<file path="config.mk">
export PLATFORM = asap7
export DESIGN_NAME = fir_filter_param
export DESIGN_NICKNAME = d
export VERILOG_FILES = /design/src/rtl/fir_pkg.sv /design/src/rtl/fir_sat_shift.sv /design/src/rtl/fir_filter_param.sv
export SDC_FILE = /design/constraint.sdc
export NUM_CORES = 1
export LEC_CHECK = 0
export BUFFER_PORTS_ARGS = -buffer_cell BUFx2_ASAP7_75t_R
export CAP_MARGIN = 20
export CORE_AREA = 2.5 2.5 24 24.2
export CORNER = BC
export DETAILED_ROUTE_END_ITERATION = 10
export DIE_AREA = 0 0 26.5 26.7
export PLACE_DENSITY = 0.77
export SLEW_MARGIN = 20
export SYNTH_ARGS = -nofsm -noshare
export SYNTH_HDL_FRONTEND = slang
export SYNTH_SLANG_ARGS = --single-unit
export TNS_END_PERCENT = 50
</file>
<file path="constraint.sdc">
# times in ps, capacitances in fF
create_clock -name clk -period 470 [get_ports clk]
set_input_delay 70.5 -clock clk [delete_from_list [all_inputs] [get_ports clk]]
set_output_delay 70.5 -clock clk [all_outputs]
set_load 1 [all_outputs]
</file>
<file path="src/rtl/fir_pkg.sv">
// Shared helpers and default widths for the parametrised FIR filter.
`timescale 1ns/1ps

package fir_pkg;

    // Ceiling log2, never below 1 so that a tap index always has at least one bit.
    function automatic int clog2(input int value);
        int result;
        result = 0;
        for (int v = value - 1; v > 0; v = v >> 1) begin
            result = result + 1;
        end
        return (result < 1) ? 1 : result;
    endfunction

    // Default configuration (moving-average replacement).
    localparam int DEF_NTAPS  = 4;
    localparam int DEF_DATA_W = 8;
    localparam int DEF_COEF_W = 8;
    localparam int DEF_OUT_W  = 16;

    // Full-precision product and accumulator widths for the default configuration.
    localparam int PROD_W = DEF_DATA_W + DEF_COEF_W;
    localparam int ACC_W  = PROD_W + clog2(DEF_NTAPS);

    typedef logic signed [DEF_DATA_W-1:0] sample_t;
    typedef logic signed [DEF_COEF_W-1:0] coef_t;
    typedef logic signed [PROD_W-1:0]     prod_t;
    typedef logic signed [ACC_W-1:0]      acc_t;

endpackage

</file>
<file path="src/rtl/fir_sat_shift.sv">
// Output conditioning: arithmetic right shift, then saturate or wrap to OUT_W bits.
`timescale 1ns/1ps

module fir_sat_shift
    import fir_pkg::*;
#(
    parameter int IN_W      = ACC_W,
    parameter int OUT_W     = DEF_OUT_W,
    parameter int OUT_SHIFT = 0,
    parameter int SAT       = 1
) (
    input  logic signed [IN_W-1:0]  acc,
    output logic signed [OUT_W-1:0] result
);

    // One guard bit above the wider of the two widths keeps the range compare exact.
    localparam int EXT_W = ((IN_W > OUT_W) ? IN_W : OUT_W) + 1;
    localparam logic signed [EXT_W-1:0] MAX_V = {{(EXT_W-OUT_W+1){1'b0}}, {(OUT_W-1){1'b1}}};
    localparam logic signed [EXT_W-1:0] MIN_V = {{(EXT_W-OUT_W+1){1'b1}}, {(OUT_W-1){1'b0}}};

    logic signed [IN_W-1:0]  shifted;
    logic signed [EXT_W-1:0] wide;

    // Shift, sign-extend, then clamp to the signed output range or keep the low bits.
    always_comb begin
        // NOTE: result gets its wrap value first so every path assigns it and no latch is inferred.
        shifted = acc >>> OUT_SHIFT;
        wide    = {{(EXT_W-IN_W){shifted[IN_W-1]}}, shifted};
        result  = wide[OUT_W-1:0];
        if (SAT != 0) begin
            if (wide > MAX_V) begin
                result = MAX_V[OUT_W-1:0];
            end else if (wide < MIN_V) begin
                result = MIN_V[OUT_W-1:0];
            end
        end
    end

endmodule

</file>
<file path="src/rtl/fir_filter_param.sv">
// Direct-form FIR: valid-qualified delay line, registered products, registered sum.
`timescale 1ns/1ps

module fir_filter_param
    import fir_pkg::*;
#(
    parameter int                NTAPS     = DEF_NTAPS,
    parameter int                DATA_W    = DEF_DATA_W,
    parameter int                COEF_W    = DEF_COEF_W,
    parameter int                OUT_W     = DEF_OUT_W,
    parameter int                OUT_SHIFT = 0,
    parameter int                SAT       = 1,
    parameter logic [COEF_W-1:0] COEF_RST  = 8'h20
) (
    input  logic                       clk,
    input  logic                       reset,
    input  logic                       in_valid,
    input  logic signed [DATA_W-1:0]   data_in,
    input  logic                       flush,
    input  logic                       coef_we,
    input  logic [clog2(NTAPS)-1:0]    coef_addr,
    input  logic signed [COEF_W-1:0]   coef_data,
    output logic                       out_valid,
    output logic signed [OUT_W-1:0]    data_out
);

    localparam int PRODUCT_W = DATA_W + COEF_W;
    localparam int SUM_W     = PRODUCT_W + clog2(NTAPS);

    logic signed [DATA_W-1:0]    x    [NTAPS];
    logic signed [COEF_W-1:0]    c    [NTAPS];
    logic signed [PRODUCT_W-1:0] p    [NTAPS];
    logic signed [SUM_W-1:0]     sum;
    logic signed [OUT_W-1:0]     conditioned;
    logic                        accept;
    logic                        v0;
    logic                        v1;

    assign accept = in_valid & ~flush;

    // Delay line: shifts only on an accepted sample, cleared by flush.
    always_ff @(posedge clk or posedge reset) begin
        // NOTE: state registers use <= so every stage samples the pre-edge values of the others.
        if (reset) begin
            for (int k = 0; k < NTAPS; k++) x[k] <= '0;
        end else if (flush) begin
            for (int k = 0; k < NTAPS; k++) x[k] <= '0;
        end else if (in_valid) begin
            x[0] <= data_in;
            for (int k = 1; k < NTAPS; k++) x[k] <= x[k-1];
        end
    end

    // Coefficient bank: runtime writes, out-of-range addresses ignored, kept across flush.
    always_ff @(posedge clk or posedge reset) begin
        // NOTE: the bank is a small flop array with a defined reset value, not a RAM, so resetting it is intended.
        if (reset) begin
            for (int k = 0; k < NTAPS; k++) c[k] <= COEF_RST;
        end else if (coef_we && (int'(coef_addr) < NTAPS)) begin
            c[coef_addr] <= coef_data;
        end
    end

    // Marks that the delay line holds a freshly accepted sample for stage 1.
    always_ff @(posedge clk or posedge reset) begin
        if (reset) begin
            v0 <= 1'b0;
        end else begin
            v0 <= accept;
        end
    end

    // Stage 1: products latch only when a sample advances, flush discards the slot.
    always_ff @(posedge clk or posedge reset) begin
        if (reset) begin
            for (int k = 0; k < NTAPS; k++) p[k] <= '0;
            v1 <= 1'b0;
        end else if (flush) begin
            v1 <= 1'b0;
        end else begin
            v1 <= v0;
            if (v0) begin
                for (int k = 0; k < NTAPS; k++) begin
                    p[k] <= PRODUCT_W'(x[k]) * PRODUCT_W'(c[k]);
                end
            end
        end
    end

    // Exact full-width adder tree over the sign-extended products.
    always_comb begin
        sum = '0;
        for (int k = 0; k < NTAPS; k++) begin
            sum = sum + {{(SUM_W-PRODUCT_W){p[k][PRODUCT_W-1]}}, p[k]};
        end
    end

    fir_sat_shift #(
        .IN_W      (SUM_W),
        .OUT_W     (OUT_W),
        .OUT_SHIFT (OUT_SHIFT),
        .SAT       (SAT)
    ) u_sat_shift (
        .acc    (sum),
        .result (conditioned)
    );

    // Stage 2: register the conditioned sum; data_out holds when no result is produced.
    always_ff @(posedge clk or posedge reset) begin
        if (reset) begin
            out_valid <= 1'b0;
            data_out  <= '0;
        end else begin
            out_valid <= v1;
            if (v1) begin
                data_out <= conditioned;
            end
        end
    end

endmodule

</file>
Yosys cells after proc, flatten, opt, wreduce, memory -nomap -nowiden
Cells that the tools add are included.
{"block": "word_totals", "n_memories": 0, "mem_bits_rw": 0, "wordCells": 41, "reg_bits": 147, "rom_bits": 0, "latch_bits": 0}
{"block": "classes", "mux": 8, "shifts": 0, "n_bitwise": 3, "addsub": 3, "n_reduce_logical": 3, "n_eq_ne": 0, "n_mul": 4, "n_lt_le_gt_ge": 4, "div": 0}
{"operator": "8-bit by 8-bit multiplier with 16-bit output", "count": 4}
{"operator": "32-bit 2-to-1 mux", "count": 2}
{"operator": "32-bit bitwise mux", "count": 1}
{"operator": "16-bit 2-to-1 mux", "count": 2}
{"operator": "17-bit by 16-bit adder with 18-bit output", "count": 1}
{"operator": "18-bit adder", "count": 1}
{"operator": "18-bit by 16-bit > comparator with 1-bit output (second input constant)", "count": 1}
{"operator": "18-bit by 16-bit < comparator with 1-bit output (second input constant)", "count": 1}
{"operator": "16-bit by 16-bit adder with 17-bit output", "count": 1}
{"operator": "8-bit demux with 2-bit select", "count": 1}
{"operator": "8-bit 2-to-1 mux", "count": 1}
{"operator": "3-bit greater-or-equal comparator (second input constant)", "count": 1}
{"operator": "3-bit by 1-bit < comparator with 1-bit output (second input constant)", "count": 1}
{"operator": "2-bit inverter with 3-bit output", "count": 1}
{"operator": "2-bit AND reduction", "count": 1}
{"operator": "2-bit nonzero test", "count": 1}
{"operator": "1-bit AND", "count": 1}
{"operator": "1-bit logical AND", "count": 1}
{"operator": "1-bit 2-to-1 mux", "count": 1}
{"operator": "1-bit inverter", "count": 1}

Longest topological paths before layout
Gate-level depths: netlist of run 1.
{"block": "logic_depth", "depth_word": 6, "depth_mapped": 20}

By module
From an unflattened synthesis of run 1, not the netlist that was laid out.
{"block": "hier_totals", "cells_unflattened": 2005, "area_unflattened_um2": 252.438}
{"module": "fir_filter_param", "cells_each": 1951, "area_each_um2": 247.146, "instances": 1}
{"module": "fir_sat_shift", "cells_each": 54, "area_each_um2": 5.293, "instances": 1}

Worst setup path after synthesis of run 1
OpenSTA, ideal clock, no wires.
{"block": "synth_path", "path_type": "reg-to-reg", "from": "reg c[2] in the netlist's numbering", "to": "reg p[14] in the netlist's numbering", "required_time_ps": 455.3, "arrival_ps": 495.0, "path_slack_ps": -39.6, "stages_incl_launch_ff": 18, "setup_time_ps": 14.7, "path_cell_list": "DFFASRHQNx1 > BUFx2 > NOR2x1 > FAx1 > INVx1 > FAx1 > INVx1 > FAx1 > INVx1 > FAx1 > OA211x2 > AO21x1 > OR3x1 > OA211x2 > MAJx2 > MAJx2 > XNOR2x2 > OA21x2"}
{"block": "synth_via", "elab_chain_len": 1}
{"element": "start: declaration", "line_no": "fir_filter_param.sv:31", "source": "logic signed [COEF_W-1:0] c [NTAPS];"}
{"element": "start signal: indexed assignment", "line_no": "fir_filter_param.sv:60", "source": "c[coef_addr] <= coef_data;"}
{"element": "8-bit by 8-bit multiplier with 16-bit output", "line_no": "fir_filter_param.sv:84", "source": "p[k] <= PRODUCT_W'(x[k]) * PRODUCT_W'(c[k]);"}
{"element": "end signal: indexed assignment", "line_no": "fir_filter_param.sv:84"}
{"element": "end: declaration", "line_no": "fir_filter_param.sv:32", "source": "logic signed [PRODUCT_W-1:0] p [NTAPS];"}
Every way passes these cells.
A chain may end at the register's enable or synchronous reset.

Worst setup path after layout of run 1
{"block": "layout_path", "from": "reg c[12] in the netlist's numbering", "to": "reg p[31] in the netlist's numbering"}
The elaborated chain is that of the path after synthesis.

==> results of run 1 <==
[layer usage]
metal | vias to the layer above | GRT usage [%] | share of wire [%]
M3 | 997 | 18.1 | 53
M4 | 41 | 2.31 | 12
M1 | 6435 | - | -
M5 | 0 | 1.35 | 1.5
M7 | - | 0 | 0
M6 | 0 | 0 | 0
M2 | 10100 | 19.6 | 34
[sequential cells by signal (all words and copies together) (netlist names)]
name,cells
p,64
c,32
x,32
data_out,16
out_valid,1
v0,1
v1,1
[cell type report]
| cell class | count | area, sq um |
|---|---|---|
| timing repair buffer | 348 | 32.1 |
| clock inverter | 12 | 1.59 |
| tap | 158 | 4.61 |
| inverter | 383 | 16.9 |
| clock buffer | 20 | 5.69 |
| sequential | 147 | 55.7 |
| fill | 2061 | 159 |
| multi-input combinational | 1396 | 176 |
| tie | 147 | 6.43 |
[cells by family (layout without fill, tap and decap cells)]
group	Yosys count	after routing
buf+inv	491	763
other cells	1	147
simple gates	626	626
flops	147	147
xor+xnor	218	218
compound gates	271	271
fa+ha+maj	281	281
[power by group]
part | internal, mW | switching [mW] | total (mW)
clock network | 0.362 | 0.238 | 0.601
registers | 0.620 | 0.106 | 0.726
logic | 3.70 | 3.02 | 6.72
[worst min-delay path by stage]
stage / start / to / slack [ps]
6_report: data_in[6] / x[30]$_DFFE_PP0P_ / 29
5_1_grt: data_in[6] / x[30]$_DFFE_PP0P_ / 27
4_1_cts: data_in[6] / x[30]$_DFFE_PP0P_ / 27
3_5_place_dp: p[0]$_DFFE_PP0P_ / p[0]$_DFFE_PP0P_ / 38
3_3_place_gp: p[32]$_DFFE_PP0P_ / p[32]$_DFFE_PP0P_ / 38
2_1_floorplan: p[16]$_DFFE_PP0P_ / p[16]$_DFFE_PP0P_ / 37
[synthesized netlist by cell type (all sizes together), types with 18 or more instances]
| cell type | count | area [sq um] |
|---|---|---|
| OR2 | 90 | 7.87 |
| NOR2 | 220 | 19.2 |
| DFFASRHQN | 147 | 55.7 |
| OAI21 | 21 | 2.45 |
| BUF | 108 | 8.31 |
| OA211 | 53 | 6.18 |
| AND2 | 83 | 7.26 |
| AO22 | 18 | 2.52 |
| INV | 383 | 16.8 |
| XOR2 | 71 | 11.4 |
| NAND2 | 153 | 13.4 |
| FA | 212 | 43.3 |
| XNOR2 | 147 | 23.6 |
| AO21 | 37 | 3.24 |
| OA21 | 93 | 9.49 |
| OR3 | 43 | 3.78 |
| MAJ | 69 | 9.05 |
[critical path, stage by stage, from the launching register on]
cell         delay (ps)
DFFASRHQNx1          45
BUFx6f               19
OR2x2                20
FAx1                 45
XOR2x2               34
FAx1                 28
INVx1                12
FAx1                 53
INVx1                19
FAx1                 23
MAJx2                27
OA221x2              24
OR2x2                18
MAJx2                21
MAJx2                22
MAJx2                21
OR2x2                16
AO32x1               20
[what timing repair did]
item / in CTS / in global routing
endpoints found under the setup margin: 13 / 12
setup buffers: 70 / 43
pin swaps: 57 / 52
cloned: 0 / 0
hold buffers: 0 / 0
resized for setup: 1 / 12
[through the flow]
| step | utilization [%] | hold slack [ps] | power [mW] |
|---|---|---|---|
| after floorplan | - | 36.9 | 6.55 |
| final | 65.3 | 29.2 | 8.04 |
| after CTS | 64.4 | 26.5 | 7.97 |
| after global routing | 65.3 | 26.5 | 8.34 |
| after detailed placement | 61.4 | 38.2 | 7.19 |
| after global placement | 61.4 | 38.1 | 7.11 |
==> out/results.ini, run 1 <==
[placed_design]
globalplace.congestion = 0.590
dp_cells = 2466
pre_cts_slack_ps = -29.7
dp_hpwl_um = 4030
post_dp_cell_area_sq_um = 281
portBuffers = 39

[routing]
drt_drc_violations_left = 0
drt_wl_total_um = 4970
wl_per_cell_um = 1.90
dr_total_vias = 17500
drtIter0Drc = 473
m4_length_um = 581
wl_m2_um = 1700
avgViaCountPerCell = 6.72
dr.pass1.iters = 4
ant_nets = 0
m3WireLength_um = 2610

[yosys]
ys_ff_latch = 147
synth_compound_gate_area_share_pct = 12.4
synth_cell_types = 42
synth_flop_cell = DFFASRHQNx1
netlist_area_sq_um = 255
synth_simple_gate_area_share_pct = 21.7
syn_avg_cell_area_sq_um = 0.126
ys.warnings.count = 1
synth_fa_ha_area_share_pct = 20.5
async_flop_share_pct = 100
synth_comb_area_leader = simple AND/OR/NAND/NOR gates
ys_seq_area_share_pct = 21.8
synth_cells = 2035
synth-xor-area-share_pct = 13.7

[floorplan]
core-area_sq_um = 457
ios = 40
die_h_um = 26.7
start_util_pct = 55.9
die_x_um = 26.5
die_area_sq_um = 708
rows = 79

[critical_path]
start_kind = flip-flop
rr_worst_depth = 17
critical_path_required_ps = 523
path_class = reg2reg
crit_end = p[31]$_DFFE_PP0P_
r2r_slack_ps = -7
cp.arrival_ps = 530
endpoint_kind = flip-flop
regToRegEndpoint = p[31]$_DFFE_PP0P_
critPathMaxFanout = 7
cp-startpoint = c[12]$_DFFE_PP0P_
r2r_start = c[12]$_DFFE_PP0P_

[timing]
slew_violations = 0
layout_setup_ws_ps = -7.35
setup_tns_ps = -15.9
timing.final.crit_share_pct = 102
rsz0062_at_grt = true
final-hold-violation-count = 0
relSlewSlack_pct = 36.8
min_period_ps = 477
tightest_slew_ps = 202
setup_violations = 5
clock.fmax_mhz = 2090
finalClockSkew_ps = 5.02

[cts]
cts_buffers = 17
clk_pin_slew_ps = 11
cts_root_buf = BUFx8
tritoncts = done
cts_buffer_depth = 2
clock_latency_ps = 61
clock_sinks = 147
htreeDepth = 4

[cells_and_area]
design_area_sq_um = 299
antennaDiodeCount = 0
layout_common_cells = INVx1 (375), BUFx3 (270), FAx1 (212), NOR2x1 (205), NAND2x1 (153)
drive_gt1_share_pct = 42.3
final_common_cell = INVx1
finalNonFillerCells = 2611
areaGrowthSynthToFinish_pct = 17.0
layout.nets = 2675

[job]
maxCapViolCount = 0

[status]
status = finished with violations
violations = setup timing

[global_route]
grt_max_degree = 62
grt_use_total_pct = 8.55
grt_pass1_wl_um = 8050
first_global_vias = 16400
grt_overflow = 0

[power_and_ir_drop]
power_density_mw_per_mm2 = 26900
ir_drop_mv = 24.1
p_leak_nw = 203

[min_path]
hold_path_depth = 2
hold_path.class = in2reg

Note: power is estimated with default switching activity, not from simulation.
==> run 2: changes to the inputs <==
clock period = 420 ps   (was 470 ps; I/O delays follow)
==> out/results.ini, run 2 (synthesis gave the netlist of run 1 again) <==
[timing]
clock.fmax_mhz = 2110  ; +0.62%
min_period_ps = 474  ; -2.94 ps
tightest_slew_ps = 171  ; -31.6 ps
setup_tns_ps = -723  ; -707 ps
hold_slack_ps = 19.9  ; -9.30 ps
layout_setup_ws_ps = -54.4  ; -47.1 ps
slew_violations = 0  ; unchanged
finalClockSkew_ps = 7.53  ; +2.51 ps
final-hold-violation-count = 0  ; unchanged
setup_violations = 24  ; +19
timing.final.crit_share_pct = 113  ; +11 points
relSlewSlack_pct = 46.7  ; +9.9 points
rsz0062_at_grt = true

[cells_and_area]
antennaDiodeCount = 0  ; unchanged
areaGrowthSynthToFinish_pct = 22.9
drive_gt1_share_pct = 45.9  ; +3.6 points
layout_common_cells = BUFx3 (395), INVx1 (375), FAx1 (212), NOR2x1 (195), NAND2x1 (152)
layout.nets = 2818  ; +5.3%
largest_reg_flops = 64  ; unchanged
final_common_cell = BUFx3
top_register = p
finalNonFillerCells = 2754  ; +5.5%
top_regs = p x64, c x32, x x32

[routing]
dr.pass1.iters = 4  ; unchanged
drt_drc_violations_left = 0  ; unchanged
ant_nets = 0  ; unchanged
wl_per_cell_um = 1.89  ; -0.46%
drt_wl_total_um = 5220  ; +5.0%
drtIter0Drc = 456  ; -3.6%
avgViaCountPerCell = 6.66  ; -0.84%
dr_total_vias = 18300  ; +4.6%

[status]
status = finished with violations
violations = setup timing

[placed_design]
globalplace.congestion = 0.582  ; -1.3%
dp_hpwl_um = 4250  ; +5.5%
dp_cells = 2624  ; +6.4%
portBuffers = 39  ; unchanged
pre_cts_slack_ps = -64.4  ; -34.7 ps

[critical_path]
critical_path.top_delay_family = adder cells
cp.arrival_ps = 529  ; about the same
crit_chain = BUFx6f -> OR2x2 -> FAx1 -> BUFx3 -> XOR2x2 -> FAx1 -> INVx1 -> FAx1 -> INVx1 -> FAx1 -> MAJx2 -> OA221x2 -> OR2x2 -> MAJx2 -> MAJx2 -> AO21x1 -> AO221x1 -> OA211x2
cp_num_buf_inv = 4  ; +1
cpMaxStageDelayCell = FAx1
endpoint_kind = flip-flop
r2r_slack_ps = -54  ; -47 ps
rr_worst_depth = 18  ; +1
r2r_start = x[27]$_DFFE_PP0P_
slowest_delay_ps = 50  ; -3 ps
start_kind = flip-flop
critPathMaxFanout = 6  ; -1
path_class = reg2reg
regToRegEndpoint = p[63]$_DFFE_PP0P_
critPathMostFrequentCell = FAx1
critical_path_required_ps = 475  ; -48 ps

[cts]
clock_sinks = 147  ; unchanged
cts_root_buf = BUFx8
cts_buffer_depth = 2  ; unchanged
htreeDepth = 4  ; unchanged
clk_pin_slew_ps = 11  ; about the same
cts_hold_buf = 0  ; unchanged
clock_latency_ps = 63  ; +3 ps
tritoncts = done
cts_buffers = 17  ; unchanged

[min_path]
hold_start = data_in[7]
hold_end = x[31]$_DFFE_PP0P_
hold_path_depth = 2  ; unchanged
hold_path.class = in2reg

[power_and_ir_drop]
ir_drop_mv = 28.2  ; +17%
p_leak_nw = 218  ; +7.1%
finalPower_mw = 9.18  ; +14%
clkPwrFrac_pct = 7.3  ; -0.2 points
switching_power_mw = 3.81  ; +13%
power_frac_seq_pct = 8.7  ; -0.3 points
p_int_mw = 5.37  ; +15%
switching_share_pct = 41.5  ; -0.36 points
power_density_mw_per_mm2 = 29300  ; +8.7%
comb_power_share_pct = 84.0  ; +0.5 points

[floorplan]
start_util_pct = 55.9  ; unchanged
core-area_sq_um = 457  ; unchanged
rows = 79  ; unchanged
ios = 40  ; unchanged
die_area_sq_um = 708  ; unchanged
die_x_um = 26.5  ; unchanged
die_h_um = 26.7  ; unchanged

[global_route]
grt_max_degree = 68  ; +9.7%
first_global_vias = 17300  ; +6.0%
grt_pass1_wl_um = 8410  ; +4.6%
m3_usage_pct = 19.9  ; +1.8 points
grt_use_total_pct = 9.02  ; +0.47 points
top_usage_layer = M2
grt.m2_usage_pct = 20.1  ; +0.52 points
grt_overflow = 0  ; unchanged
grt_use_m4_pct = 1.76  ; -0.55 points

[job]
maxCapViolCount = 0  ; unchanged

-- run 2: worst max-delay path by stage --
stage	from	slack, ps	depth (start not counted)	endpoint
floorplan	c[2]$_DFFE_PP0P_	-71	17	p[14]$_DFFE_PP0P_
global placement	c[27]$_DFFE_PP0P_	-54	18	p[62]$_DFFE_PP0P_
detailed placement	c[28]$_DFFE_PP0P_	-64	17	p[62]$_DFFE_PP0P_
CTS	x[27]$_DFFE_PP0P_	-51	18	p[63]$_DFFE_PP0P_
global route	x[27]$_DFFE_PP0P_	-71	18	p[63]$_DFFE_PP0P_
finish	x[27]$_DFFE_PP0P_	-54	18	p[63]$_DFFE_PP0P_
-- run 2: stage by stage --
stage	utilization, %	instance area (sq um)
final	68.6	314
after floorplan	-	264
after global routing	68.6	314
after detailed placement	64.6	295
after CTS	68.0	311
after global placement	64.6	295
-- run 2: what timing repair did --
item	in CTS	in global routing
setup endpoints to repair	39	40
resized for setup	18	8
pin swaps	134	55
setup buffers	72	28
-- run 2: layer usage --
| layer | wire [um] | up-vias |
|---|---|---|
| M7 | 12 | - |
| M6 | 0 | 2 |
| M5 | 81 | 2 |
| M4 | 550 | 66 |
| M3 | 2820 | 1075 |
| M2 | 1750 | 10500 |
| M1 | - | 6724 |
-- run 2: layout make-up --
class                           count  area (sq um)
Tap cell                          158          4.61
Clock buffer                       18          5.38
Timing Repair Buffer              491          45.6
Sequential cell                   147          55.7
Tie cell                          147          6.43
Inverter                          383          16.9
Multi-Input combinational cell   1396           176
Fill cell                        2038           143
Clock inverter                     14          2.89
-- run 2: power by group through the flow --
stage / combinational [mW] / clock [mW] / sequential, mW
CTS: 7.68 / 0.676 / 0.797
detailed placement: 7.51 / 0 / 0.813
global route: 8.02 / 0.694 / 0.802
global placement: 7.39 / 0 / 0.810
floorplan: 6.54 / 0 / 0.796
finish: 7.72 / 0.672 / 0.795
==> run 3: changes to the inputs <==
ABC_AREA = 1   (was unset)
CORE_AREA = 2.5 2.5 23.9 24.1   (was 2.5 2.5 24 24.2)
DIE_AREA = 0 0 26.4 26.6   (was 0 0 26.5 26.7)
==> out/results.ini, run 3 <==
[cts]
cts_buffer_depth = 2  ; unchanged
htreeDepth = 4  ; unchanged
cts_buffers = 17  ; unchanged
cts_root_buf = BUFx8
clock_latency_ps = 67  ; +3 ps
clock_sinks = 147  ; unchanged
tritoncts = done
cts_hold_buf = 0  ; unchanged
clk_pin_slew_ps = 11  ; about the same

[routing]
wl_per_cell_um = 1.84  ; -2.6%
drt_drc_violations_left = 0  ; unchanged
ant_nets = 0  ; unchanged
drt_wl_total_um = 5100  ; -2.1%
drtIter0Drc = 372  ; -18%
avgViaCountPerCell = 6.38  ; -4.2%
dr.pass1.iters = 4  ; unchanged
dr_total_vias = 17600  ; -3.8%

[cells_and_area]
final_common_cell = INVx1
top_regs = p x64, c x32, x x32
largest_reg_flops = 64  ; unchanged
drive_gt1_share_pct = 33.4  ; -12 points
areaGrowthSynthToFinish_pct = 20.8
antennaDiodeCount = 0  ; unchanged
top_register = p
design_area_sq_um = 304  ; -3.0%
layout.nets = 2832  ; +0.50%
layout_common_cells = INVx1 (462), NOR2x1 (340), BUFx3 (333), FAx1 (212), XOR2x2 (153)

[power_and_ir_drop]
comb_power_share_pct = 71.0  ; -13 points
power_frac_seq_pct = 13.8  ; +5.1 points
switching_share_pct = 43.4  ; +1.9 points
ir_drop_mv = 17.8  ; -37%
power_density_mw_per_mm2 = 15400  ; -47%
clkPwrFrac_pct = 15.2  ; +7.9 points
p_leak_nw = 206  ; -5.2%
switching_power_mw = 2.03  ; -47%
p_int_mw = 2.66  ; -51%

[yosys]
netlist_area_sq_um = 252  ; -1.4%
synth_flop_cell = DFFASRHQNx1
yosys.area.top_type_share_pct = 22.1  ; +0.30 points
synthTopCellsByArea = DFFASRHQNx1 (22%), FAx1 (17%), NOR2x1 (13%), XOR2x2 (9.7%), INVx1 (8.4%)
yosysMostFrequentCell = INVx1
ys_seq_area_share_pct = 22.1  ; +0.30 points
synth_top_cell_by_area = DFFASRHQNx1
syn_avg_cell_area_sq_um = 0.120  ; -4.6%
ys.warnings.count = 1  ; unchanged
synth_cells = 2104  ; +3.4%
async_flop_share_pct = 100  ; unchanged
synth_common_cells = INVx1 (483), NOR2x1 (365), FAx1 (212), XOR2x2 (153), DFFASRHQNx1 (147)
ys_ff_latch = 147  ; unchanged
synth_cell_types = 42  ; unchanged

[job]
maxCapViolCount = 0  ; unchanged

[placed_design]
dp_hpwl_um = 4390  ; +3.2%
portBuffers = 39  ; unchanged
globalplace.congestion = 0.592  ; +1.7%
post_dp_cell_area_sq_um = 290  ; -1.7%

[floorplan]
start_util_pct = 55.4  ; -0.49 points
ios = 40  ; unchanged
die_h_um = 26.6  ; -0.37%
rows = 79  ; unchanged
die_area_sq_um = 702  ; -0.75%
core-area_sq_um = 455  ; -0.50%
die_x_um = 26.4  ; -0.38%

[timing]
clock.fmax_mhz = 2220  ; +5.1%
setup_violations = 21  ; -13%
tightest_slew_ps = 199  ; +28.5 ps
slew_violations = 0  ; unchanged
rsz0062_at_grt = true
timing.final.crit_share_pct = 107  ; -5.5 points
min_period_ps = 451  ; -23.2 ps
relSlewSlack_pct = 37.8  ; -8.9 points
final-hold-violation-count = 0  ; unchanged
layout_setup_ws_ps = -31.2  ; +23.2 ps
finalClockSkew_ps = 11.4  ; +3.83 ps
hold_slack_ps = 9.51  ; -10.4 ps

[critical_path]
critical_path_required_ps = 465  ; -9 ps
start_kind = flip-flop
cp.arrival_ps = 496  ; -33 ps
endpoint_kind = flip-flop
critPathMaxFanout = 7  ; +1
path_class = reg2reg

[status]
status = finished with violations
violations = setup timing

[global_route]
first_global_vias = 17100  ; -1.5%
grt_use_total_pct = 9.06  ; +0.040 points
grt_overflow = 0  ; unchanged
grt_pass1_wl_um = 8370  ; -0.52%
grt_max_degree = 60  ; -12%

[min_path]
hold_path.class = in2reg

[run 3: worst max-delay path, stage by stage (launching register included)]
cell,delay [ps]
DFFASRHQNx1,46
BUFx6f,20
OR2x2,21
FAx1,26
FAx1,40
INVx1,17
FAx1,34
INVx1,14
FAx1,43
NOR2x1,15
AO21x1,18
OA21x2,19
NAND2x1,10
INVx2,7
OAI22x1,11
INVx1,9
AOI21x1,12
NOR2x1,11
OAI21x1,14
INVx1,10
AOI21x1,12
OAI21x1,8
NAND2x1,12
[run 3: power by group through the flow]
stage | clock [mW] | combinational [mW] | sequential [mW]
final | 0.712 | 3.33 | 0.648
after global routing | 0.737 | 3.48 | 0.654
after CTS | 0.717 | 3.31 | 0.648
after detailed placement | 0 | 3.26 | 0.659
after global placement | 0 | 3.22 | 0.656
after floorplan | 0 | 2.77 | 0.631
[run 3: cells by family (layout without fill, tap and decap cells)]
| logic type | after synthesis | after routing | share of synthesized area, % |
|---|---|---|---|
| AND/OR/NAND/NOR | 616 | 616 | 22.2 |
| buffers and inverters | 598 | 958 | 12.1 |
| AO/OA/AOI/OAI | 345 | 345 | 14.8 |
| adder cells (fa/ha/maj) | 223 | 223 | 17.8 |
| XOR/XNOR | 174 | 174 | 11.1 |
| flip-flops | 147 | 147 | 22.1 |
| other | 1 | 147 | 0.0174 |
[run 3: layout make-up]
type | instances | area, sq um
tap | 158 | 4.61
tie | 147 | 6.43
multi-input combinational | 1358 | 167
timing repair buffer | 430 | 40.4
inverter | 496 | 22.3
sequential | 147 | 55.7
fill | 2103 | 151
clock inverter | 9 | 0.787
clock buffer | 23 | 6.53
[run 3: path summary, 6_finish.rpt]
kind                                   start                end  slack (ps)  depth (start not counted)
max                        c[11]$_DFFE_PP0P_  p[30]$_DFFE_PP0P_         -31                         22
min                               data_in[6]  x[30]$_DFFE_PP0P_          10                          2
max reg2reg                c[11]$_DFFE_PP0P_  p[30]$_DFFE_PP0P_         -31                         22
min reg2reg                 p[9]$_DFFE_PP0P_   p[9]$_DFFE_PP0P_          40                          1
max in group asynchronous              reset   p[3]$_DFFE_PP0P_         283                          3
min in group asynchronous              reset  c[27]$_DFFE_PP0P_          23                          2
[run 3: routing by layer]
metal	GRT usage (%)	wire length (um)	vias to the layer above
M7	0	0	-
M6	0	0	0
M5	1.42	74	0
M4	2.80	660	58
M3	19.7	2730	1078
M2	19.9	1640	9877
M1	-	-	6636
[run 3: what timing repair did]
action	4_1_cts	5_1_grt
pin swaps	91	54
gates resized for setup	24	15
setup endpoints to repair	26	41
setup buffers	40	12
endpoints found under the hold margin	0	0
[run 3: through the flow]
stage | instances | utilization, % | worst slack (ps) | setup TNS (ps) | total power, mW
6_report | 2768 | 66.9 | -31.2 | -436 | 4.69
3_5_place_dp | 2684 | 63.8 | -27.0 | -352 | 3.92
3_3_place_gp | 2684 | 63.8 | -20.8 | -220 | 3.88
2_1_floorplan | 2250 | - | -23.5 | -56.2 | 3.40
4_1_cts | 2756 | 66.5 | -24.6 | -278 | 4.67
5_1_grt | 2768 | 66.9 | -51.6 | -893 | 4.87
